## config.mk

```make
export PLATFORM = asap7
export DESIGN_NAME = mc_control_fsm_flat
export DESIGN_NICKNAME = d
export VERILOG_FILES = /design/src/rtl/mc_control_fsm_if.sv /design/src/rtl/mc_control_fsm.sv /design/src/flat_wrapper.sv
export SDC_FILE = /design/constraint.sdc
export NUM_CORES = 1
export LEC_CHECK = 0
export ABC_AREA = 1
export BUFFER_PORTS_ARGS = -buffer_cell BUFx2_ASAP7_75t_R
export CORE_ASPECT_RATIO = 1.75
export CORE_UTILIZATION = 35
export CORNER = TC
export CTS_CLUSTER_DIAMETER = 15
export DETAILED_ROUTE_END_ITERATION = 10
export PLACE_DENSITY_LB_ADDON = 0.15
export SLEW_MARGIN = 30
export SYNTH_ARGS = -nofsm -noshare
export SYNTH_HDL_FRONTEND = slang
export SYNTH_SLANG_ARGS = --single-unit
```

## constraint.sdc

```tcl
# times in ps, capacitances in fF
create_clock -name clk -period 460 [get_ports clk]
set_input_delay 115 -clock clk [delete_from_list [all_inputs] [get_ports clk]]
set_output_delay 115 -clock clk [all_outputs]
set_load 0.5 [all_outputs]
```

## src/rtl/mc_control_fsm_if.sv

```systemverilog
// Shared instruction/data memory handshake between the multi-cycle controller and memory.
interface mc_control_fsm_if #(
  parameter int unsigned XLEN = 32
);
  logic            mem_req;
  logic            mem_we;
  logic            mem_ack;
  logic [XLEN-1:0] instr;

  modport master (
    output mem_req,
    output mem_we,
    input  mem_ack,
    input  instr
  );

  modport slave (
    input  mem_req,
    input  mem_we,
    output mem_ack,
    output instr
  );
endinterface

```

## src/rtl/mc_control_fsm.sv

```systemverilog
// Multi-cycle RV32I-subset controller: FETCH/DECODE/EXEC/MEM/WB sequencing with
// memory handshake, retire counting and sticky halt on illegal opcode or bus timeout.
module mc_control_fsm #(
  parameter int unsigned XLEN    = 32,
  parameter int unsigned CNT_W   = 32,
  parameter int unsigned TIMEOUT = 15
) (
  input  logic               clk,
  input  logic               rst,
  mc_control_fsm_if.master   mem,
  input  logic               alu_zero_i,
  output logic [31:0]        ir_o,
  output logic               pc_we_o,
  output logic               pc_src_o,
  output logic               reg_we_o,
  output logic               alu_src_o,
  output logic [1:0]         alu_op_o,
  output logic [1:0]         wb_sel_o,
  output logic [2:0]         state_o,
  output logic               retire_o,
  output logic [CNT_W-1:0]   instr_count_o,
  output logic               illegal_o,
  output logic               bus_err_o
);

  localparam int unsigned WAIT_W = (TIMEOUT < 1) ? 1 : $clog2(TIMEOUT + 1);

  localparam logic [2:0] FETCH  = 3'd0;
  localparam logic [2:0] DECODE = 3'd1;
  localparam logic [2:0] EXEC   = 3'd2;
  localparam logic [2:0] MEM    = 3'd3;
  localparam logic [2:0] WB     = 3'd4;
  localparam logic [2:0] HALT   = 3'd5;

  localparam logic [6:0] OP_R      = 7'b0110011;
  localparam logic [6:0] OP_I      = 7'b0010011;
  localparam logic [6:0] OP_LOAD   = 7'b0000011;
  localparam logic [6:0] OP_STORE  = 7'b0100011;
  localparam logic [6:0] OP_BRANCH = 7'b1100011;
  localparam logic [6:0] OP_JAL    = 7'b1101111;

  logic [2:0]        state_q, state_d;
  logic [31:0]       ir_q, ir_d;
  logic [CNT_W-1:0]  cnt_q, cnt_d;
  logic              illegal_q, illegal_d;
  logic              bus_err_q, bus_err_d;
  logic [WAIT_W-1:0] wait_q, wait_d;

  logic       mem_req_c, mem_we_c, pc_we_c, pc_src_c, reg_we_c, alu_src_c, retire_c;
  logic [1:0] alu_op_c, wb_sel_c;

  // Instruction-class decode of the latched IR
  logic [6:0] opcode;
  logic [2:0] funct3;
  logic       is_r, is_i, is_load, is_store, is_branch, is_jal, is_legal;
  logic       timeout_hit, ack_ok;

  assign opcode    = ir_q[6:0];
  assign funct3    = ir_q[14:12];
  assign is_r      = (opcode == OP_R);
  assign is_i      = (opcode == OP_I);
  assign is_load   = (opcode == OP_LOAD);
  assign is_store  = (opcode == OP_STORE);
  assign is_branch = (opcode == OP_BRANCH);
  assign is_jal    = (opcode == OP_JAL);
  assign is_legal  = is_r | is_i | is_load | is_store | is_jal
                   | (is_branch & (funct3[2:1] == 2'b00));

  // An ack arriving once the counter has reached TIMEOUT is already too late
  assign timeout_hit = (TIMEOUT != 0) && (wait_q == WAIT_W'(TIMEOUT));
  assign ack_ok      = mem.mem_ack & ~timeout_hit;

  always_comb begin
    state_d   = state_q;
    ir_d      = ir_q;
    cnt_d     = cnt_q;
    illegal_d = illegal_q;
    bus_err_d = bus_err_q;
    wait_d    = '0;
    mem_req_c = 1'b0;
    mem_we_c  = 1'b0;
    pc_we_c   = 1'b0;
    pc_src_c  = 1'b0;
    reg_we_c  = 1'b0;
    alu_src_c = 1'b0;
    alu_op_c  = 2'b00;
    wb_sel_c  = 2'b00;
    retire_c  = 1'b0;

    case (state_q)
      FETCH: begin
        mem_req_c = 1'b1;
        if (timeout_hit) begin
          bus_err_d = 1'b1;
          state_d   = HALT;
        end else if (ack_ok) begin
          ir_d    = mem.instr[31:0];
          state_d = DECODE;
        end else begin
          wait_d = wait_q + WAIT_W'(1);
        end
      end
      DECODE: begin
        if (!is_legal) begin
          illegal_d = 1'b1;
          state_d   = HALT;
        end else begin
          state_d = EXEC;
        end
      end
      EXEC: begin
        alu_src_c = is_i | is_load | is_store;
        alu_op_c  = (is_r | is_i) ? 2'b10 : (is_branch ? 2'b01 : 2'b00);
        if (is_branch) begin
          pc_we_c  = 1'b1;
          pc_src_c = alu_zero_i ^ funct3[0];
          retire_c = 1'b1;
          state_d  = FETCH;
        end else if (is_load || is_store) begin
          state_d = MEM;
        end else begin
          state_d = WB;
        end
      end
      MEM: begin
        mem_req_c = 1'b1;
        mem_we_c  = is_store;
        alu_src_c = 1'b1;
        alu_op_c  = 2'b00;
        if (timeout_hit) begin
          bus_err_d = 1'b1;
          state_d   = HALT;
        end else if (ack_ok) begin
          if (is_store) begin
            pc_we_c  = 1'b1;
            retire_c = 1'b1;
            state_d  = FETCH;
          end else begin
            state_d = WB;
          end
        end else begin
          wait_d = wait_q + WAIT_W'(1);
        end
      end
      WB: begin
        reg_we_c = (ir_q[11:7] != 5'd0);
        wb_sel_c = is_load ? 2'b01 : (is_jal ? 2'b10 : 2'b00);
        pc_we_c  = 1'b1;
        pc_src_c = is_jal;
        retire_c = 1'b1;
        state_d  = FETCH;
      end
      HALT: ;
      default: state_d = HALT;
    endcase

    if (retire_c) cnt_d = cnt_q + CNT_W'(1);

    // No strobe may leak out while reset is asserted, whatever state we were in
    if (rst) begin
      mem_req_c = 1'b0;
      mem_we_c  = 1'b0;
      pc_we_c   = 1'b0;
      reg_we_c  = 1'b0;
      retire_c  = 1'b0;
    end
  end

  always_ff @(posedge clk) begin
    if (rst) begin
      state_q   <= FETCH;
      ir_q      <= '0;
      cnt_q     <= '0;
      illegal_q <= 1'b0;
      bus_err_q <= 1'b0;
      wait_q    <= '0;
    end else begin
      state_q   <= state_d;
      ir_q      <= ir_d;
      cnt_q     <= cnt_d;
      illegal_q <= illegal_d;
      bus_err_q <= bus_err_d;
      wait_q    <= wait_d;
    end
  end

  assign mem.mem_req    = mem_req_c;
  assign mem.mem_we     = mem_we_c;
  assign ir_o           = ir_q;
  assign pc_we_o        = pc_we_c;
  assign pc_src_o       = pc_src_c;
  assign reg_we_o       = reg_we_c;
  assign alu_src_o      = alu_src_c;
  assign alu_op_o       = alu_op_c;
  assign wb_sel_o       = wb_sel_c;
  assign state_o        = state_q;
  assign retire_o       = retire_c;
  assign instr_count_o  = cnt_q;
  assign illegal_o      = illegal_q;
  assign bus_err_o      = bus_err_q;

endmodule

```

## src/flat_wrapper.sv

```systemverilog
// flat-port wrapper written by rule: the top's interface ports become plain ports
module mc_control_fsm_flat 
#(
  parameter int unsigned XLEN    = 32,
  parameter int unsigned CNT_W   = 32,
  parameter int unsigned TIMEOUT = 15
)
  (clk, rst, alu_zero_i, ir_o, pc_we_o, pc_src_o, reg_we_o, alu_src_o, alu_op_o, wb_sel_o, state_o, retire_o, instr_count_o, illegal_o, bus_err_o, mem_mem_req, mem_mem_we, mem_mem_ack, mem_instr);
  mc_control_fsm_if #(.XLEN(XLEN)) mem_i ();
  input  logic clk;
  input  logic rst;
  input  logic alu_zero_i;
  output logic [31:0] ir_o;
  output logic pc_we_o;
  output logic pc_src_o;
  output logic reg_we_o;
  output logic alu_src_o;
  output logic [1:0] alu_op_o;
  output logic [1:0] wb_sel_o;
  output logic [2:0] state_o;
  output logic retire_o;
  output logic [CNT_W-1:0] instr_count_o;
  output logic illegal_o;
  output logic bus_err_o;
  output wire logic [$bits(mem_i.mem_req)-1:0] mem_mem_req;
  output wire logic [$bits(mem_i.mem_we)-1:0] mem_mem_we;
  input wire logic [$bits(mem_i.mem_ack)-1:0] mem_mem_ack;
  input wire logic [$bits(mem_i.instr)-1:0] mem_instr;
  assign mem_mem_req = mem_i.mem_req;
  assign mem_mem_we = mem_i.mem_we;
  assign mem_i.mem_ack = mem_mem_ack;
  assign mem_i.instr = mem_instr;
  mc_control_fsm #(.XLEN(XLEN), .CNT_W(CNT_W), .TIMEOUT(TIMEOUT)) u_core (.clk(clk), .rst(rst), .mem(mem_i), .alu_zero_i(alu_zero_i), .ir_o(ir_o), .pc_we_o(pc_we_o), .pc_src_o(pc_src_o), .reg_we_o(reg_we_o), .alu_src_o(alu_src_o), .alu_op_o(alu_op_o), .wb_sel_o(wb_sel_o), .state_o(state_o), .retire_o(retire_o), .instr_count_o(instr_count_o), .illegal_o(illegal_o), .bus_err_o(bus_err_o));
endmodule
```

# After elaboration in Yosys (flattened, before gate mapping)
# Index checks and enable logic that the tools add are counted.
# totals
reg_bits	73
latch_bits	0
mem_bits_rw	0
rom_bits	0
out_inout_bits	80
elab_cells	76
mem_count	0
# classes
add_sub_neg	2
multipliers	0
n_div	0
order_cmp	0
eq_ne	14
shift	0
muxes	30
bitwise_logic	14
n_reduce_logical	10
# op_table
operator	n
32-bit by 1-bit adder with 32-bit output (second input constant)	1
3-bit 2-to-1 mux	8
3-bit one-hot mux with 6 select lines	1
7-bit by 6-bit equality test with 1-bit output (second input constant)	2
7-bit equality test (second input constant)	2
1-bit 2-to-1 mux	13
2-bit 2-to-1 mux	5
7-bit by 2-bit equality test with 1-bit output (second input constant)	1
7-bit by 5-bit equality test with 1-bit output (second input constant)	1
1-bit OR	7
3-bit by 2-bit equality test with 1-bit output (second input constant)	2
3-bit equality test (second input constant)	2
3-bit by 1-bit inequality test with 1-bit output (second input constant)	2
3-bit AND reduction	2
5-bit nonzero test	1
4-bit by 1-bit adder with 4-bit output (second input constant)	1
4-bit equality test (second input constant)	1
1-bit NOT	4
1-bit one-hot mux with 2 select lines	2
2-bit AND reduction	2
4-bit OR reduction	1
3-bit by 1-bit equality test with 1-bit output (second input constant)	1
3-bit zero test	1
1-bit one-hot mux with 3 select lines	1
5 further kinds	6

# Longest topological paths before layout
# Gate-level depths: netlist of run 1.
# logic_depth
ltp_word	8
ltp_mapped	10
depth_no_buf	9

# Least setup slack after synthesis of run 1
# OpenSTA, ideal clock, no wires.
# synth_timing
kind	input-to-output
start	in mem_mem_ack
end	out retire_o
arrival_ps	279.6
t_required_ps	345.0
setup_slack_ps	65.4
stages	7
path_buffers	2
path_cell_list	INVx1 > AOI21x1 > NAND2x2 > NAND2x2 > BUFx3 > AND2x2 > BUFx2
# synth_via
elab_chain_cells	5
# synth_rtl
element	line_no	text
from (decl)	flat_wrapper.sv:27	input wire logic [$bits(mem_i.mem_ack)-1:0] mem_mem_ack;
1-bit bitwise AND	mc_control_fsm.sv:71	assign ack_ok = mem.mem_ack & ~timeout_hit;
1-bit 2-to-1 mux (2 in a row)	--	
1-bit one-hot mux with 3 select lines	--	
1-bit 2-to-1 mux	--	
to (decl)	flat_wrapper.sv:21	output logic retire_o;
# Every way passes these cells.

# Worst setup path after layout of run 1
# layout_timing
start	reg u_core.ir_q[0] (netlist: u_core.ir_o[0])
end	out pc_we_o
# layout_via
elab_chain_cells	6
elab_cells_between_ends	8
classes_between	2 x eq/ne; 6 x mux
# layout_rtl
element	line_no	text
from (decl)	mc_control_fsm.sv:43	logic [31:0] ir_q, ir_d;
from (signal assigned)	mc_control_fsm.sv:179	ir_q <= ir_d;
7-bit by 6-bit equality test with 1-bit output	mc_control_fsm.sv:63	assign is_store = (opcode == OP_STORE);
1-bit 2-to-1 mux	mc_control_fsm.sv:134	if (is_store) begin
1-bit 2-to-1 mux	mc_control_fsm.sv:133	end else if (ack_ok) begin
1-bit 2-to-1 mux	mc_control_fsm.sv:130	if (timeout_hit) begin
1-bit one-hot mux with 3 select lines (*)	mc_control_fsm.sv:90	case (state_q)
1-bit 2-to-1 mux (*)	mc_control_fsm.sv:160	if (rst) begin
to (decl)	flat_wrapper.sv:14	output logic pc_we_o;
# Every way passes the cells marked *; elsewhere a longest branch is shown, timed or not.

==> out/results.tsv, run 1 <==
metric	value	unit
synthArstFlopShare	0	%
ff_latch_area	21.3	um2
whs_endpoint	u_core.wait_q[0]$_SDFF_PP0_	
synth.distinct_cells	27	
die_h	19.5	um
synth_top_area_share	34.8	%
slew_headroom	67.2	%
cts_tree	done	
cts_buffers	9	
dpl.hpwl	1.09	mm
rsz0062_at_grt	false	
avgSynthCellArea	0.117	um2
hold_class	reg2reg	
drv_cap	0	
antenna_cells	0	
grt_usage	7.16	%
synth_adder_area_share	0	%
regToRegSetupSlack	98	ps
fin_setup_tns	0	ps
min_path_cells	1	
yosys_warnings	1	
synth.net_count	560	
drive_above_1_share	36.3	%
ff2ff_path_depth	9	
placementRows	64	
hold_viol	0	
clk_latency	65	ps
synth.most_common_cell	INVx1	
vias	4494	
synth-compound-area-share	19.1	%
r2r-start	u_core.ir_o[0]$_SDFFE_PP0P_	
fp.dieW	12.0	um
hold_buffers	0	
p_per_area	6150	mW/mm2
grt_first_pass_wirelength	2.17	mm
syn_inst	524	
netlist_area	61.2	um2
drt-pass1-iter-count	2	
synthXorXnorAreaFrac	2.10	%
cp.required	345	ps
min_period	418	ps
clock.fmax	2400	MHz
final-setup-viol-count	0	
wl_m2	451	um
min_from	u_core.wait_q[0]$_SDFF_PP0_	
cellLeakagePower	65.0	nW
wl_m4	102	um
coreArea	172	um2
slew_viol_final	0	
initial_utilization	35.6	%
ant_nets	0	
synth_comb_area_leader	simple AND/OR/NAND/NOR gates	
cts_setup_buffers	0	
cp_max_fo	5	
globalplace.congestion	0.540	
htree_levels	3	
cts_max_path_buffers	2	
grt_overflow_total	0	
synth_seq_area_share	34.8	%
worstSetupStartpointType	register	
multi_input_area	33.9	um2
ys_top_cells_by_count	INVx1 (89), NAND2x1 (88), DFFHQNx1 (73), NOR2x1 (57), OA211x2 (33)	
synth_area_leaders	DFFHQNx1 (35%), NAND2x1 (13%), NOR2x1 (8.2%)	
ys.flop_type	DFFHQNx1	
stdcell_count	769	
dpl.cell_count	753	
dieArea	234	um2
routed_wl	1.37	mm
startpoint	u_core.ir_o[0]$_SDFFE_PP0P_	
clock_skew	5.56	ps
vdd_drop_max	0.00201	V
min_period_over_period	90.8	%
wire_per_inst	1.78	um
num_io_pins	116	
place.port_buffers	115	
drt_iter0_drc	72	
synthToLayoutAreaGrowth	22.0	%
criticalPathCategory	reg2out	
critPathCaptureType	primary output	
vias_per_cell	5.84	
nNetsFinal	672	
ctsResizeCount	0	
tightestPinTransition	105	ps
ys_ff_latch	73	
clk_transition_reported_paths	25	ps
grt_max_degree	31	
drc	0	
yosysTopAreaCell	DFFHQNx1	
arrival	303	ps
cts_sinks	73	
status	finished clean	
grt_pass1_vias	4607	
r2r-end	u_core.instr_count_o[5]$_SDFFE_PP0P_	
wl_m3	746	um
synth-simple-area-share	34.2	%
fill_cells	907	
clk_root_buffer_cell	BUFx4	
[kinds of logic after synthesis]
| logic type | Yosys count |
|---|---|
| DFF | 73 |
| and+or+nand+nor | 223 |
| xor gates and xnor gates | 8 |
| buffers and inverters | 116 |
| AOI/OAI and AO/OA | 104 |
[power breakdown]
part	internal (mW)	switching, mW
combinational	0.0388	0.0403
sequential	0.204	0.0106
clock	0.0900	0.0750
total	0.332	0.126
[state kept, by name, indices dropped and copies added (netlist names)]
signal,count
u_core.bus_err_o,1
u_core.wait_q,4
u_core.state_o,3
u_core.ir_o,32
u_core.instr_count_o,32
u_core.illegal_o,1
[placed cells by master, fill, tap and decap left out]
cell type  netlist  layout
BUFx2           16     115
INVx1           89      88
NAND2x1         88      88
DFFHQNx1        73      73
NOR2x1          57      57
OA211x2         33      33
AOI21x1         30      30
AND2x2          28      28
AND3x1          22      22
OAI21x1         18      18
OA21x2          14      14
AO21x1           9       9
BUFx4            0       9
INVx2            6       7
NAND3x1          7       7
NOR3x1           7       7
XOR2x2           7       7
AND4x1           5       5
BUFx3            1       4
NAND2x2          3       3
NOR2x2           2       2
OR3x1            2       2
BUFx4f           1       2
BUFx24           0       2
BUFx6f           2       2
OR5x1            1       1
XNOR2x2          1       1
INVx4            1       1
OR4x1            1       1
INVx5            0       1
INVx6            0       1
INVx3            0       1
[how the worst max path moves through the flow]
stage | slack, ps | endpoint
global placement | 87 | u_core.instr_count_o[0]$_SDFFE_PP0P_
finish | 42 | pc_we_o
detailed placement | 84 | u_core.instr_count_o[0]$_SDFFE_PP0P_
global route | 24 | retire_o
floorplan | 65 | retire_o
CTS | 38 | pc_we_o
[stage by stage]
step                utilization [%]  hold WS (ps)  area [um2]  power [mW]  setup slack [ps]
floorplan                         -          60.3        61.2       0.279              65.4
global placement               42.1          62.7        72.3       0.301              87.2
detailed placement             42.1          62.9        72.3       0.302              83.7
CTS                            43.4          62.8        74.6       0.463              37.6
global route                   43.4          65.4        74.6       0.472              24.3
finish                         43.4          62.9        74.6       0.458              42.5
[metal layers]
| layer | part of all wire (%) | GRT usage [%] | up-vias |
|---|---|---|---|
| M1 | - | - | 1873 |
| M2 | 33 | 12.1 | 2375 |
| M3 | 55 | 16.6 | 186 |
| M4 | 7.5 | 2.82 | 60 |
| M5 | 4.8 | 2.95 | 0 |
| M6 | 0 | 0 | 0 |
| M7 | 0 | 0 | - |
[worst max-delay path, cell delays in order (launching register included)]
cell      delay, ps
DFFHQNx1         65
NOR2x1           23
NAND2x1          36
NOR2x1           27
AOI21x1          30
NAND2x2          13
AND2x2           23
BUFx2            20
[cell type report]
class,instances,area share [%]
repair buffers,121,12.1
flip-flops and latches,73,28.5
multi-input cells,335,45.4
inverters,96,5.82
well taps,128,5.00
clock inverters,3,0.391
clock buffers,13,2.72
No activity file was read; power rests on OpenSTA's default activity.
==> run 2: changes to the inputs <==
--- a/config.mk
+++ b/config.mk
@@ -5,7 +5,6 @@
 export SDC_FILE = /design/constraint.sdc
 export NUM_CORES = 1
 export LEC_CHECK = 0
-export ABC_AREA = 1
 export BUFFER_PORTS_ARGS = -buffer_cell BUFx2_ASAP7_75t_R
 export CORE_ASPECT_RATIO = 1.75
 export CORE_UTILIZATION = 35
==> out/results.tsv, run 2 <==
metric	value	unit	change
cts_setup_buffers	0		unchanged
pwr-share-seq	43.7	%	-3.1 points
cts_buffers	9		unchanged
fp.dieW	11.3	um	-5.7%
ys_ff_latch	73		unchanged
grt_first_pass_wirelength	1.97	mm	-9.1%
ant_nets	0		unchanged
cpPeakStageDelay	93	ps	+28 ps
clock_skew	4.58	ps	-0.986 ps
cts_tree	done		
grt_overflow_total	0		unchanged
dpl.hpwl	943	um	-14%
clock.fmax	2340	MHz	-2.2%
final-setup-viol-count	0		unchanged
synth.net_count	463		-17%
clk_latency	64	ps	about the same
globalplace.congestion	0.547		+1.4%
path_cells	INVx1, AND3x1, AOI21x1, AND2x2, NOR2x1, BUFx2		
switching_share	25.2	%	-2.3 points
synth.most_common_cell	DFFHQNx1		
synth_top_area_share	40.1	%	+5.3 points
die_h	18.3	um	-6.1%
cts_sinks	73		unchanged
vias_per_cell	6.35		+8.7%
drv_cap	0		unchanged
drc	0		unchanged
avgSynthCellArea	0.124	um2	+6.6%
initial_utilization	35.3	%	-0.30 points
place.port_buffers	115		unchanged
critical_path_buf_inv_count	2		+1
cellLeakagePower	61.7	nW	-5.2%
placementRows	60		-6.3%
fin_setup_tns	0	ps	unchanged
cts_max_path_buffers	2		unchanged
cp_max_fo	14		+9
synthArstFlopShare	0	%	unchanged
dieArea	207	um2	-11%
vias	4174		-7.1%
num_io_pins	116		unchanged
slew_viol_final	0		unchanged
clk_root_buffer_cell	BUFx4		
min_period_over_period	92.8	%	+2.1 points
synth_area_leaders	DFFHQNx1 (40%), AO21x1 (8.4%), OA211x2 (8.3%)		
slew_headroom	59.6	%	-7.6 points
fin_hold_ws	54.2	ps	-8.66 ps
grt_usage	7.39	%	+0.23 points
clkPwrFrac	38.7	%	+2.7 points
ys_top_cells_by_count	DFFHQNx1 (73), INVx1 (71), AO21x1 (51), OA211x2 (38), OR3x1 (25)		
drive_above_1_share	42.5	%	+6.1 points
coreArea	150	um2	-12%
grt_max_degree	56		+81%
final_common_cell	BUFx2		
slowest_stage	DFFHQNx1		
p_int	0.363	mW	+9.2%
p_per_area	7330	mW/mm2	+19%
synthToLayoutAreaGrowth	24.6	%	
synth.distinct_cells	32		+19%
min_period	427	ps	+9.44 ps
htree_levels	3		unchanged
hold_buffers	0		unchanged
drt_iter0_drc	71		-1.4%
arrival	312	ps	+9 ps
status	finished clean		
wire_per_inst	1.91	um	+7.3%
routed_wl	1.25	mm	-8.3%
switchingPower	0.122	mW	-3.0%
tightestPinTransition	129	ps	+24.3 ps
fill_cells	833		-8.2%
final_cell_mix	BUFx2 (116), DFFHQNx1 (73), INVx1 (70)		
clk_transition_reported_paths	26	ps	about the same
syn_inst	427		-19%
critical_path.top_delay_family	flip-flops		
hold_class	reg2reg		
ctsResizeCount	0		unchanged
drt-pass1-iter-count	2		unchanged
criticalPathCategory	reg2out		
worstSetupStartpointType	register		
vdd_drop_max	0.00249	V	+24%
cp.required	345	ps	about the same
yosysTopAreaCell	DFFHQNx1		
rsz0062_at_grt	false		
nNetsFinal	568		-15%
critPathCaptureType	primary output		
netlist_area	53.1	um2	-13%
hold_viol	0		unchanged
grt_pass1_vias	4116		-11%
synth_seq_area_share	40.1	%	+5.3 points
antenna_cells	0		unchanged
ys.flop_type	DFFHQNx1		
power_frac_comb	17.7	%	+0.5 points
yosys_warnings	1		unchanged
==> run 2: path summary, 6_finish.rpt <==
kind                                   startpoint  slack, ps  depth (start not counted)                                     to
max                u_core.state_o[2]$_SDFFE_PP0P_         33                          6                               retire_o
min                 u_core.illegal_o$_SDFFE_PP0P_         54                          1          u_core.illegal_o$_SDFFE_PP0P_
max reg2reg  u_core.instr_count_o[8]$_SDFFE_PP0P_        110                          6  u_core.instr_count_o[18]$_SDFFE_PP0P_
min reg2reg         u_core.illegal_o$_SDFFE_PP0P_         54                          1          u_core.illegal_o$_SDFFE_PP0P_
==> run 2: cells by family after synthesis <==
group,Yosys count,synth area share [%]
AO/OA/AOI/OAI,124,24.9
AND/OR/NAND/NOR,112,19.6
buffers and inverters,100,10.0
flip-flops,73,40.1
XOR/XNOR,17,5.19
adder cells (fa/ha/maj),1,0.247
==> run 2: final cells by class <==
type	instances	area, um2	area share [%]
well taps	120	3.50	5.29
multi-input cells	254	26.5	40.1
flip-flops and latches	73	21.3	32.2
clock buffers	14	2.51	3.79
clock inverters	2	0.204	0.308
inverters	72	3.18	4.80
repair buffers	122	9.00	13.6
==> run 2: routing by layer <==
metal,GRT usage (%),routed length (um),vias to the layer above,part of all wire [%]
M7,0,0,-,0
M6,0,0,0,0
M5,2.79,55,0,4.4
M4,3.39,110,51,8.8
M3,16.2,660,233,53
M2,13.5,427,2222,34
M1,-,-,1668,-
==> run 2: worst register-to-register path: stages (launching register included) <==
cell and delay (ps):
DFFHQNx1 71, OR4x1 64, OR5x1 79, OR4x1 53
AOI21x1 20, AO21x1 22, AND3x2 27
==> run 2: power by group through the flow <==
stage / combinational [mW] / clock, mW / sequential (mW)
floorplan: 0.0649 / 0 / 0.217
global route: 0.0902 / 0.195 / 0.212
global placement: 0.0855 / 0 / 0.220
detailed placement: 0.0860 / 0 / 0.220
finish: 0.0857 / 0.188 / 0.212
CTS: 0.0865 / 0.190 / 0.212
==> run 2: through the flow <==
step	std cells	power (mW)	util (%)	setup slack (ps)	instance area (um2)
final	657	0.485	44.0	33.0	66.2
after global routing	657	0.498	44.0	18.9	66.2
after CTS	657	0.488	44.0	30.5	66.2
after detailed placement	641	0.306	42.2	89.1	63.5
after global placement	641	0.305	42.2	89.0	63.5
after floorplan	427	0.282	-	60.6	53.1
==> run 3: changes to the inputs <==
--- a/config.mk
+++ b/config.mk
@@ -6,7 +6,6 @@
 export NUM_CORES = 1
 export LEC_CHECK = 0
 export BUFFER_PORTS_ARGS = -buffer_cell BUFx2_ASAP7_75t_R
-export CORE_ASPECT_RATIO = 1.75
 export CORE_UTILIZATION = 35
 export CORNER = TC
 export CTS_CLUSTER_DIAMETER = 15
==> out/results.tsv, run 3 (synthesis results as in run 2) <==
metric	value	unit	change
status	finished clean		
drive_above_1_share	42.5	%	unchanged
power_frac_comb	20.0	%	+2.3 points
tightestPinTransition	125	ps	-3.93 ps
final_cell_mix	BUFx2 (116), DFFHQNx1 (73), INVx1 (70)		
slew_viol_final	0		unchanged
initial_utilization	35.7	%	+0.36 points
vias	4139		-0.84%
cp.required	345	ps	about the same
dieArea	205	um2	-0.93%
drc	0		unchanged
switching_share	26.4	%	+1.2 points
hold_viol	0		unchanged
grt_pass1_vias	4013		-2.5%
ant_nets	0		unchanged
antenna_cells	0		unchanged
cts_sinks	73		unchanged
clock.fmax	2380	MHz	+1.6%
critPathCaptureType	primary output		
num_io_pins	116		unchanged
globalplace.congestion	0.539		-1.6%
drv_cap	0		unchanged
htree_levels	3		unchanged
cp_max_fo	14		unchanged
arrival	305	ps	-7 ps
cts_max_path_buffers	2		unchanged
cts_setup_buffers	0		unchanged
fp.dieW	14.3	um	+27%
synthToLayoutAreaGrowth	21.2	%	
p_int	0.314	mW	-14%
placementRows	45		-25%
slew_headroom	60.8	%	+1.2 points
cts_tree	done		
place_ws	108	ps	+19.0 ps
criticalPathCategory	reg2out		
fin_ws	39.8	ps	+6.80 ps
nNetsFinal	569		+0.18%
routed_wl	1.18	mm	-5.7%
drt-pass1-iter-count	3		+1
clk_transition_reported_paths	22	ps	-4 ps
hold_class	reg2reg		
coreArea	149	um2	-1.0%
grt_usage	7.17	%	-0.23 points
p_per_area	6620	mW/mm2	-9.7%
worstSetupStartpointType	register		
hold_buffers	0		unchanged
place.port_buffers	115		unchanged
clk_latency	64	ps	about the same
grt_overflow_total	0		unchanged
pwr-share-seq	49.8	%	+6.1 points
vdd_drop_max	0.00158	V	-37%
wire_per_inst	1.88	um	-1.2%
final_common_cell	BUFx2		
cellLeakagePower	60.0	nW	-2.7%
switchingPower	0.112	mW	-8.0%
rsz0062_at_grt	false		
cts_buffers	9		unchanged
grt_first_pass_wirelength	1.90	mm	-3.7%
dpl.hpwl	861	um	-8.7%
clk_root_buffer_cell	BUFx4		
final-setup-viol-count	0		unchanged
fin_util	43.2	%	-0.75 points
vias_per_cell	6.60		+3.9%
clock_skew	4.00	ps	-0.577 ps
clkPwrFrac	30.3	%	-8.4 points
min_period_over_period	91.3	%	-1.5 points
die_h	14.3	um	-22%
fin_setup_tns	0	ps	unchanged
ctsResizeCount	0		unchanged
min_period	420	ps	-6.80 ps
grt_max_degree	41		-27%
drt_iter0_drc	79		+11%
==> run 3: path summary, 6_finish.rpt <==
kind | end | depth (start not counted) | slack [ps] | start
min reg2reg | u_core.illegal_o$_SDFFE_PP0P_ | 1 | 55 | u_core.illegal_o$_SDFFE_PP0P_
max | pc_we_o | 6 | 40 | u_core.state_o[2]$_SDFFE_PP0P_
max reg2reg | u_core.instr_count_o[18]$_SDFFE_PP0P_ | 6 | 115 | u_core.instr_count_o[2]$_SDFFE_PP0P_
min | u_core.illegal_o$_SDFFE_PP0P_ | 1 | 55 | u_core.illegal_o$_SDFFE_PP0P_
==> run 3: power groups by stage <==
stage	registers (mW)	clock network (mW)	logic [mW]
6_report	0.212	0.129	0.0851
5_1_grt	0.213	0.139	0.0902
2_1_floorplan	0.217	0	0.0649
3_3_place_gp	0.220	0	0.0856
3_5_place_dp	0.220	0	0.0857
4_1_cts	0.212	0.132	0.0860
==> run 3: critical path, stage by stage (launching register included) <==
cell and delay (ps):
DFFHQNx1 91, INVx1 31, AND3x1 40, AOI21x1 18
AND2x2 26, NOR2x1 12, BUFx2 21
==> run 3: stage by stage <==
step	hold WS [ps]	cell area (um2)	std cells	power, mW
global placement	55.0	62.7	612	0.305
detailed placement	54.1	62.7	612	0.305
CTS	54.6	64.4	627	0.430
global route	57.3	64.4	627	0.442
finish	54.8	64.4	627	0.426
floorplan	52.1	53.1	427	0.282
==> run 3: per-layer routing <==
metal  wire (um)  track usage [%]
M4           125             3.80
M3           539             13.0
M2           461             15.2
M7             0                0
M6             0                0
M5            54             3.35
==> run 3: final cells by class <==
class / instances / area [um2]
Fill cell: 802 / 84.5
Clock buffer: 14 / 1.63
Sequential cell: 73 / 21.3
Tap cell: 90 / 2.62
Clock inverter: 1 / 0.0729
Inverter: 72 / 3.18
Multi-Input combinational cell: 254 / 26.5
Timing Repair Buffer: 123 / 9.08
